## src/rtl/cache_hier_nway_pkg.sv

```systemverilog
// Shared types and width helpers for the two-level N-way read-only cache hierarchy.
package cache_pkg;

  typedef enum logic [2:0] {
    IDLE,
    L1_LOOK,
    L2_LOOK,
    MEM_WAIT,
    FILL,
    RESP
  } state_t;

  // Width helpers so both cache levels derive index/tag/age widths identically.
  function automatic int idx_w(input int sets);
    return $clog2(sets);
  endfunction

  function automatic int tag_w(input int addr_width, input int sets);
    return addr_width - $clog2(sets);
  endfunction

  function automatic int age_w(input int ways);
    return $clog2(ways);
  endfunction

endpackage

```

## src/rtl/cache_hier_nway_if.sv

```systemverilog
// Request/response, backing-memory and statistics bundle of the cache hierarchy.
interface cache_hier_nway_if #(
  parameter int ADDR_WIDTH = 11,
  parameter int DATA_WIDTH = 32,
  parameter int CNT_WIDTH  = 16
);
  logic                  req_valid;
  logic                  req_ready;
  logic [ADDR_WIDTH-1:0] req_addr;
  logic                  resp_valid;
  logic [DATA_WIDTH-1:0] resp_data;
  logic                  resp_l1_hit;
  logic                  resp_l2_hit;
  logic                  mem_req;
  logic [ADDR_WIDTH-1:0] mem_addr;
  logic                  mem_ack;
  logic [DATA_WIDTH-1:0] mem_rdata;
  logic [CNT_WIDTH-1:0]  l1_hit_cnt;
  logic [CNT_WIDTH-1:0]  l2_hit_cnt;
  logic [CNT_WIDTH-1:0]  miss_cnt;

  // Master is the core plus memory model; slave is the cache.
  modport master (
    output req_valid, req_addr, mem_ack, mem_rdata,
    input  req_ready, resp_valid, resp_data, resp_l1_hit, resp_l2_hit,
           mem_req, mem_addr, l1_hit_cnt, l2_hit_cnt, miss_cnt
  );

  modport slave (
    input  req_valid, req_addr, mem_ack, mem_rdata,
    output req_ready, resp_valid, resp_data, resp_l1_hit, resp_l2_hit,
           mem_req, mem_addr, l1_hit_cnt, l2_hit_cnt, miss_cnt
  );
endinterface

```

## src/rtl/cache_nway_array.sv

```systemverilog
// One cache level: tag/valid/data storage, true-LRU ages, combinational lookup,
// synchronous fill and touch.
module cache_nway_array
  import cache_pkg::*;
#(
  parameter int SETS       = 4,
  parameter int WAYS       = 4,
  parameter int ADDR_WIDTH = 11,
  parameter int DATA_WIDTH = 32
) (
  input  logic                     clk,
  input  logic                     rst,
  input  logic [ADDR_WIDTH-1:0]    addr,
  output logic                     hit,
  output logic [$clog2(WAYS)-1:0]  hit_way,
  output logic [DATA_WIDTH-1:0]    rd_data,
  output logic [$clog2(WAYS)-1:0]  victim_way,
  input  logic                     touch_en,
  input  logic [$clog2(WAYS)-1:0]  touch_way,
  input  logic                     fill_en,
  input  logic [$clog2(WAYS)-1:0]  fill_way,
  input  logic [DATA_WIDTH-1:0]    fill_data
);

  localparam int IDX_W = idx_w(SETS);
  localparam int TAG_W = tag_w(ADDR_WIDTH, SETS);
  localparam int AGE_W = age_w(WAYS);

  logic [SETS-1:0][WAYS-1:0] valid_q;
  logic [TAG_W-1:0]          tag_q  [SETS][WAYS];
  logic [DATA_WIDTH-1:0]     data_q [SETS][WAYS];
  logic [AGE_W-1:0]          age_q  [SETS][WAYS];

  logic [IDX_W-1:0] idx;
  logic [TAG_W-1:0] tag;
  logic             found_inv;
  logic             upd_en;
  logic [AGE_W-1:0] upd_way;

  assign idx     = addr[IDX_W-1:0];
  assign tag     = addr[ADDR_WIDTH-1:IDX_W];
  assign upd_en  = touch_en | fill_en;
  assign upd_way = fill_en ? fill_way : touch_way;

  // NOTE: every output of a combinational block is defaulted first so no path
  // leaves it unassigned, which would otherwise infer a latch.
  always_comb begin
    hit        = 1'b0;
    hit_way    = '0;
    rd_data    = '0;
    victim_way = '0;
    found_inv  = 1'b0;
    for (int w = 0; w < WAYS; w++) begin
      if (valid_q[idx][w] && tag_q[idx][w] == tag) begin
        hit     = 1'b1;
        hit_way = AGE_W'(w);
        rd_data = data_q[idx][w];
      end
    end
    // Lowest-index invalid way wins; a full set gives up its oldest way.
    for (int w = 0; w < WAYS; w++) begin
      if (!found_inv && !valid_q[idx][w]) begin
        found_inv  = 1'b1;
        victim_way = AGE_W'(w);
      end
    end
    if (!found_inv) begin
      for (int w = 0; w < WAYS; w++) begin
        if (age_q[idx][w] == AGE_W'(WAYS - 1)) victim_way = AGE_W'(w);
      end
    end
  end

  // NOTE: sequential state uses non-blocking assignments so every register
  // samples pre-edge values, e.g. the touched way's old age below.
  always_ff @(posedge clk or posedge rst) begin
    if (rst) begin
      valid_q <= '0;
      for (int s = 0; s < SETS; s++) begin
        for (int w = 0; w < WAYS; w++) age_q[s][w] <= AGE_W'(w);
      end
    end else begin
      if (fill_en) valid_q[idx][fill_way] <= 1'b1;
      if (upd_en) begin
        for (int w = 0; w < WAYS; w++) begin
          if (AGE_W'(w) == upd_way)                    age_q[idx][w] <= '0;
          else if (age_q[idx][w] < age_q[idx][upd_way]) age_q[idx][w] <= age_q[idx][w] + 1'b1;
        end
      end
    end
  end

  // NOTE: tag and data arrays are not reset; the valid bits alone decide
  // whether their contents are meaningful, so they can map onto plain RAM.
  always_ff @(posedge clk) begin
    if (fill_en) begin
      tag_q[idx][fill_way]  <= tag;
      data_q[idx][fill_way] <= fill_data;
    end
  end

endmodule

```

## src/rtl/cache_hier_nway.sv

```systemverilog
// Two-level read-only cache: request FSM, L1/L2 lookup and fill sequencing,
// backing-memory handshake and saturating hit/miss statistics.
module cache_hier_nway
  import cache_pkg::*;
#(
  parameter int ADDR_WIDTH = 11,
  parameter int DATA_WIDTH = 32,
  parameter int WAYS       = 4,
  parameter int L1_SETS    = 4,
  parameter int L2_SETS    = 16,
  parameter int CNT_WIDTH  = 16
) (
  input logic              clk,
  input logic              rst,
  cache_hier_nway_if.slave bus
);

  localparam int WAY_W = age_w(WAYS);

  state_t                state_q, state_d;
  logic [ADDR_WIDTH-1:0] addr_q;
  logic [DATA_WIDTH-1:0] data_q;
  logic                  l1_hit_q, l2_hit_q;
  logic [CNT_WIDTH-1:0]  l1_cnt_q, l2_cnt_q, miss_cnt_q;

  logic                  l1_hit, l2_hit;
  logic [WAY_W-1:0]      l1_hit_way, l2_hit_way, l1_victim, l2_victim;
  logic [DATA_WIDTH-1:0] l1_data, l2_data;
  logic                  l1_touch, l2_touch, l1_fill, l2_fill;

  cache_nway_array #(
    .SETS(L1_SETS), .WAYS(WAYS), .ADDR_WIDTH(ADDR_WIDTH), .DATA_WIDTH(DATA_WIDTH)
  ) u_l1 (
    .clk(clk), .rst(rst), .addr(addr_q),
    .hit(l1_hit), .hit_way(l1_hit_way), .rd_data(l1_data), .victim_way(l1_victim),
    .touch_en(l1_touch), .touch_way(l1_hit_way),
    .fill_en(l1_fill), .fill_way(l1_victim), .fill_data(data_q)
  );

  cache_nway_array #(
    .SETS(L2_SETS), .WAYS(WAYS), .ADDR_WIDTH(ADDR_WIDTH), .DATA_WIDTH(DATA_WIDTH)
  ) u_l2 (
    .clk(clk), .rst(rst), .addr(addr_q),
    .hit(l2_hit), .hit_way(l2_hit_way), .rd_data(l2_data), .victim_way(l2_victim),
    .touch_en(l2_touch), .touch_way(l2_hit_way),
    .fill_en(l2_fill), .fill_way(l2_victim), .fill_data(data_q)
  );

  always_ff @(posedge clk or posedge rst) begin
    if (rst) state_q <= IDLE;
    else     state_q <= state_d;
  end

  always_comb begin
    state_d  = state_q;
    l1_touch = 1'b0;
    l2_touch = 1'b0;
    l1_fill  = 1'b0;
    l2_fill  = 1'b0;
    case (state_q)
      IDLE:     if (bus.req_valid) state_d = L1_LOOK;
      L1_LOOK: begin
        l1_touch = l1_hit;
        state_d  = l1_hit ? RESP : L2_LOOK;
      end
      L2_LOOK: begin
        l2_touch = l2_hit;
        state_d  = l2_hit ? FILL : MEM_WAIT;
      end
      MEM_WAIT: if (bus.mem_ack) state_d = FILL;
      FILL: begin
        // An L2 hit already sits in L2; only memory data is written to both levels.
        l1_fill = 1'b1;
        l2_fill = !l2_hit_q;
        state_d = RESP;
      end
      RESP:     state_d = IDLE;
      default:  state_d = IDLE;
    endcase
  end

  always_ff @(posedge clk or posedge rst) begin
    if (rst) begin
      addr_q     <= '0;
      data_q     <= '0;
      l1_hit_q   <= 1'b0;
      l2_hit_q   <= 1'b0;
      l1_cnt_q   <= '0;
      l2_cnt_q   <= '0;
      miss_cnt_q <= '0;
    end else begin
      case (state_q)
        IDLE: if (bus.req_valid) begin
          addr_q   <= bus.req_addr;
          l1_hit_q <= 1'b0;
          l2_hit_q <= 1'b0;
        end
        L1_LOOK: if (l1_hit) begin
          data_q   <= l1_data;
          l1_hit_q <= 1'b1;
        end
        L2_LOOK: if (l2_hit) begin
          data_q   <= l2_data;
          l2_hit_q <= 1'b1;
        end
        MEM_WAIT: if (bus.mem_ack) data_q <= bus.mem_rdata;
        RESP: begin
          if (l1_hit_q) begin
            if (l1_cnt_q != '1) l1_cnt_q <= l1_cnt_q + 1'b1;
          end else if (l2_hit_q) begin
            if (l2_cnt_q != '1) l2_cnt_q <= l2_cnt_q + 1'b1;
          end else begin
            if (miss_cnt_q != '1) miss_cnt_q <= miss_cnt_q + 1'b1;
          end
        end
        default: ;
      endcase
    end
  end

  // Outputs decode the asynchronously reset state, so reset drops them at once.
  assign bus.req_ready   = (state_q == IDLE);
  assign bus.resp_valid  = (state_q == RESP);
  assign bus.resp_data   = bus.resp_valid ? data_q : '0;
  assign bus.resp_l1_hit = bus.resp_valid & l1_hit_q;
  assign bus.resp_l2_hit = bus.resp_valid & l2_hit_q;
  assign bus.mem_req     = (state_q == MEM_WAIT);
  assign bus.mem_addr    = bus.mem_req ? addr_q : '0;
  assign bus.l1_hit_cnt  = l1_cnt_q;
  assign bus.l2_hit_cnt  = l2_cnt_q;
  assign bus.miss_cnt    = miss_cnt_q;

endmodule

```

## src/flat_wrapper.sv

```systemverilog
// flat-port wrapper written by rule: the top's interface ports become plain ports
module cache_hier_nway_flat import cache_pkg::*;
#(
  parameter int ADDR_WIDTH = 11,
  parameter int DATA_WIDTH = 32,
  parameter int WAYS       = 4,
  parameter int L1_SETS    = 4,
  parameter int L2_SETS    = 16,
  parameter int CNT_WIDTH  = 16
)
  (clk, rst, bus_req_valid, bus_req_addr, bus_mem_ack, bus_mem_rdata, bus_req_ready, bus_resp_valid, bus_resp_data, bus_resp_l1_hit, bus_resp_l2_hit, bus_mem_req, bus_mem_addr, bus_l1_hit_cnt, bus_l2_hit_cnt, bus_miss_cnt);
  cache_hier_nway_if #(.ADDR_WIDTH(ADDR_WIDTH), .DATA_WIDTH(DATA_WIDTH), .CNT_WIDTH(CNT_WIDTH)) bus_i ();
  input logic clk;
  input logic rst;
  input wire logic [$bits(bus_i.req_valid)-1:0] bus_req_valid;
  input wire logic [$bits(bus_i.req_addr)-1:0] bus_req_addr;
  input wire logic [$bits(bus_i.mem_ack)-1:0] bus_mem_ack;
  input wire logic [$bits(bus_i.mem_rdata)-1:0] bus_mem_rdata;
  output wire logic [$bits(bus_i.req_ready)-1:0] bus_req_ready;
  output wire logic [$bits(bus_i.resp_valid)-1:0] bus_resp_valid;
  output wire logic [$bits(bus_i.resp_data)-1:0] bus_resp_data;
  output wire logic [$bits(bus_i.resp_l1_hit)-1:0] bus_resp_l1_hit;
  output wire logic [$bits(bus_i.resp_l2_hit)-1:0] bus_resp_l2_hit;
  output wire logic [$bits(bus_i.mem_req)-1:0] bus_mem_req;
  output wire logic [$bits(bus_i.mem_addr)-1:0] bus_mem_addr;
  output wire logic [$bits(bus_i.l1_hit_cnt)-1:0] bus_l1_hit_cnt;
  output wire logic [$bits(bus_i.l2_hit_cnt)-1:0] bus_l2_hit_cnt;
  output wire logic [$bits(bus_i.miss_cnt)-1:0] bus_miss_cnt;
  assign bus_i.req_valid = bus_req_valid;
  assign bus_i.req_addr = bus_req_addr;
  assign bus_i.mem_ack = bus_mem_ack;
  assign bus_i.mem_rdata = bus_mem_rdata;
  assign bus_req_ready = bus_i.req_ready;
  assign bus_resp_valid = bus_i.resp_valid;
  assign bus_resp_data = bus_i.resp_data;
  assign bus_resp_l1_hit = bus_i.resp_l1_hit;
  assign bus_resp_l2_hit = bus_i.resp_l2_hit;
  assign bus_mem_req = bus_i.mem_req;
  assign bus_mem_addr = bus_i.mem_addr;
  assign bus_l1_hit_cnt = bus_i.l1_hit_cnt;
  assign bus_l2_hit_cnt = bus_i.l2_hit_cnt;
  assign bus_miss_cnt = bus_i.miss_cnt;
  cache_hier_nway #(.ADDR_WIDTH(ADDR_WIDTH), .DATA_WIDTH(DATA_WIDTH), .WAYS(WAYS), .L1_SETS(L1_SETS), .L2_SETS(L2_SETS), .CNT_WIDTH(CNT_WIDTH)) u_core (.clk(clk), .rst(rst), .bus(bus_i));
endmodule
```

## config.mk

```make
export PLATFORM = ihp-sg13g2
export DESIGN_NAME = cache_hier_nway_flat
export DESIGN_NICKNAME = d
export VERILOG_FILES = /design/src/rtl/cache_hier_nway_pkg.sv /design/src/rtl/cache_hier_nway_if.sv /design/src/rtl/cache_nway_array.sv /design/src/rtl/cache_hier_nway.sv /design/src/flat_wrapper.sv
export SDC_FILE = /design/constraint.sdc
export NUM_CORES = 2
export LEC_CHECK = 0
export ABC_AREA = 1
export BUFFER_PORTS_ARGS = -buffer_cell sg13g2_buf_2
export CAP_MARGIN = 5
export CORE_AREA = 17 17 875 878
export CTS_CLUSTER_SIZE = 7
export DETAILED_ROUTE_END_ITERATION = 10
export DIE_AREA = 0 0 892 895
export PLACE_DENSITY = 0.63
export SETUP_SLACK_MARGIN = 0.2
export SLEW_MARGIN = 20
export SYNTH_ARGS = -nofsm -noshare
export SYNTH_HDL_FRONTEND = slang
export SYNTH_SLANG_ARGS = --single-unit
export TNS_END_PERCENT = 100
```

## constraint.sdc

```tcl
create_clock -name clk -period 15.1 [get_ports clk]
set_clock_uncertainty 0.05 [all_clocks]
set_input_delay 2.265 -clock clk [delete_from_list [all_inputs] [get_ports clk]]
set_output_delay 2.265 -clock clk [all_outputs]
set_load 0.005 [all_outputs]
```

==> flow_summary.json <==
{
  "run_status": "finished with violations",
  "violations": "max-fanout violations",
  "number_of_fill_cells": 42200,
  "initial_utilization": 0.399,
  "grt_antenna_before_repair": 11,
  "setup_crit_start_kind": "flip-flop",
  "post-dp-hpwl_um": 556000,
  "dp_worst_setup_slack_ns": 9.67,
  "cap_viol_max_count": 0,
  "max_slew.worst_pin.slew_ns": 1.15,
  "route.vias.total": 138000,
  "slew_headroom": 0.541,
  "power.static_leakage_nw": 26000,
  "worstPathMaxFanout": 8,
  "cts_repair_resize_count": 0,
  "synthCells": 17600,
  "postCtsSetupBuffers": 0,
  "critPathCaptureType": "flip-flop",
  "hp-start": "u_core.u_l1.valid_q[11]$_DFFE_PP0P_",
  "numPlacedInstances": 21400,
  "critical_path.startpoint": "u_core.addr_q[0]$_DFFE_PP0P_",
  "finalPower_w": 0.0291,
  "rsz_0062_raised_after_global_routing": "no",
  "fp.dieArea_um2": 798000,
  "worst_skew_pair.late_latency_ns": 0.58,
  "worst-setup-path-type": "reg -> reg",
  "total_of_endpoints_with_negative_setup_slack_in_the_final_report": 0,
  "clock_power_share": 0.343,
  "ys.flop_type": "sg13g2_dfrbpq_1",
  "type_of_the_most_critical_hold_path": "reg -> reg",
  "grt_remaining_overflow": 0,
  "layout_common_cells": "sg13g2_nand2_1, sg13g2_dfrbpq_1, sg13g2_o21ai_1",
  "period_needed_ns": 5.57,
  "r2r_start": "u_core.addr_q[0]$_DFFE_PP0P_",
  "synth.lib_cells_used.distinct": 40,
  "seq_power_share": 0.491,
  "drt_first_pass_iters": 6,
  "grt_start_max_net_pins": 17,
  "critical-path-top-cell-by-count": "sg13g2_buf_1",
  "cts-htree-levels": 7,
  "internal-power_w": 0.0218,
  "finalNonFillerCells": 22200,
  "power_frac_comb": 0.166,
  "power_switching_share": 0.249,
  "syn_area_per_cell_um2": 16.7,
  "viasPerCell": 6.24,
  "finish.net_count": 22200,
  "drv_slew": 0,
  "maximum_clock_frequency_mhz": 180,
  "critPathCapture": "u_core.data_q[16]$_DFFE_PP0P_",
  "arrival_ns": 5.95,
  "finalWeightedCongestion": 0.493,
  "grt_pass1_vias": 136000,
  "drtAntennaViolNets": 0,
  "clock-sinks": 3488,
  "number_of_max_fanout_violations_in_the_final_report": 4,
  "yosysWarningCount": 1,
  "buffer_type_at_the_clock_tree_root": "sg13g2_buf_16",
  "layout.core_utilization": 0.476,
  "wirelength_um": 727000,
  "detail_route.iter0.violations": 8844,
  "final-hold-violation-count": 0,
  "crit_path_max_incr_delay_ns": 0.72,
  "data_required_time_of_the_critical_path_ns": 15.49,
  "drt-wirelength-per-cell_um": 32.8,
  "crit_slowest_cell": "sg13g2_nand4_1",
  "buffer_ports.inserted": 142,
  "placement_row_count": 227,
  "well_taps": 0,
  "chipHeight_um": 895,
  "final_critical_path_setup_slack_ns": 9.53,
  "power_density_nw_per_um2": 83.1,
  "cts.reportedPaths.clkPinSlew_ns": 0.02,
  "share_of_post_route_cells_with_drive_strength_above_1": 0.0540,
  "top_level_ports": 143,
  "n_antenna_cell": 0,
  "number_of_buffers_created_by_cts": 696,
  "drc": 0,
  "timing.setup.tns_ns": 0,
  "area_growth_syn_to_layout_pct": 19.3,
  "critical_r2r_capture": "u_core.data_q[16]$_DFFE_PP0P_",
  "synth_sequential_area_ratio": 0.582,
  "reg2reg_slack_ns": 9.53,
  "die_width_um": 892,
  "r2r_cells": 28,
  "fin_crit_sh": 0.369,
  "mostFrequentLayoutCell": "sg13g2_nand2_1",
  "ctsHoldBuffers": 0,
  "gr-usage-all-layers": 0.113,
  "power_switching_w": 0.00726,
  "global_route_wire_length_before_repair_um": 1050000,
  "peak_vdd_ir_uv": 7190,
  "yosys_reg_bits": 3488,
  "cts_tree": "done",
  "clockBufferDepth": 5,
  "syn-cell-area_um2": 294000,
  "fp.coreArea_um2": 736000
}
[area by class of cell]
type | count | area (um^2) | share of cell area
clock buffer | 709 | 32200 | 0.0918
clock inverter | 3 | 20.0 | 0.0000570
inverter | 268 | 1600 | 0.00457
multi-input combinational | 12000 | 104000 | 0.297
sequential | 3488 | 171000 | 0.488
tie | 3152 | 22900 | 0.0653
timing repair buffer | 2558 | 18800 | 0.0537
[logic make-up after synthesis]
logic type,Yosys count,synth area share
and+or+nand+nor,6370,0.169
AOI/OAI and AO/OA,5557,0.182
DFF,3488,0.582
buffers and inverters,2097,0.0638
xor gates and xnor gates,56,0.00277
other,1,0.0000247
[power by group through the flow]
stage               registers (W)  clock network (W)  logic, W
floorplan                  0.0143                  0   0.00305
global placement           0.0144                  0   0.00475
detailed placement         0.0144                  0   0.00478
CTS                        0.0143            0.00998   0.00480
global route               0.0144             0.0103   0.00532
finish                     0.0143            0.00998   0.00483
[critical path: cells and delay by family, from the launching register on]
kind	cells	cell delay [ns]
buf+inv	14	2.77
simple gates	11	1.94
flops	1	0.32
compound gates	3	0.32
[worst min-delay path by stage]
stage	to	depth (start not counted)	slack, ns
floorplan	u_core.u_l1.valid_q[11]$_DFFE_PP0P_	1	0.21
CTS	u_core.u_l1.valid_q[11]$_DFFE_PP0P_	1	0.23
global placement	u_core.u_l2.valid_q[24]$_DFFE_PP0P_	1	0.22
global route	u_core.u_l2.valid_q[6]$_DFFE_PP0P_	1	0.24
detailed placement	u_core.u_l1.valid_q[11]$_DFFE_PP0P_	1	0.22
finish	u_core.u_l1.valid_q[11]$_DFFE_PP0P_	1	0.23
[cell usage after synthesis (120+ instances only)]
master / instances / share of area
sg13g2_buf_2: 312 / 0.0096
sg13g2_a21oi_1: 698 / 0.022
sg13g2_nand2_2: 182 / 0.0067
sg13g2_a22oi_1: 1427 / 0.053
sg13g2_nand3_1: 449 / 0.014
sg13g2_inv_1: 238 / 0.0044
sg13g2_nand2_1: 4568 / 0.11
sg13g2_dfrbpq_1: 3488 / 0.58
sg13g2_nor2b_1: 120 / 0.0037
sg13g2_nor2_1: 511 / 0.013
sg13g2_o21ai_1: 3318 / 0.10
sg13g2_buf_1: 1326 / 0.033
[metal layers]
| metal | up-vias | share of wire | GRT usage | wire [um] |
|---|---|---|---|---|
| Metal2 | 65200 | 0.48 | 0.258 | 350000 |
| Metal3 | 4285 | 0.46 | 0.193 | 336000 |
| Metal5 | - | 0.0013 | 0.000251 | 957 |
| Metal1 | 68800 | - | - | - |
| Metal4 | 61 | 0.055 | 0.00561 | 39900 |
[sequential cells by signal, indices dropped and copies added (netlist names), 11 cells and up]
signal and count:
u_core.bus.l1_hit_cnt 16, u_core.bus.l2_hit_cnt 16, u_core.u_l2.valid_q 64, u_core.bus.miss_cnt 16, u_core.data_q 32, u_core.u_l1.valid_q 16, u_core.u_l1.tag_q 144, u_core.u_l2.data_q 2048
u_core.addr_q 11, u_core.u_l2.tag_q 448, u_core.u_l1.age_q 32, u_core.u_l1.data_q 512, u_core.u_l2.age_q 128
[metrics by stage]
| stage | hold slack [ns] | cell area, um^2 |
|---|---|---|
| after floorplan | 0.213 | 317000 |
| after global routing | 0.240 | 350000 |
| after global placement | 0.223 | 318000 |
| after CTS | 0.231 | 350000 |
| after detailed placement | 0.224 | 318000 |
| final | 0.228 | 350000 |
Power figures use the tool's default switching activity.
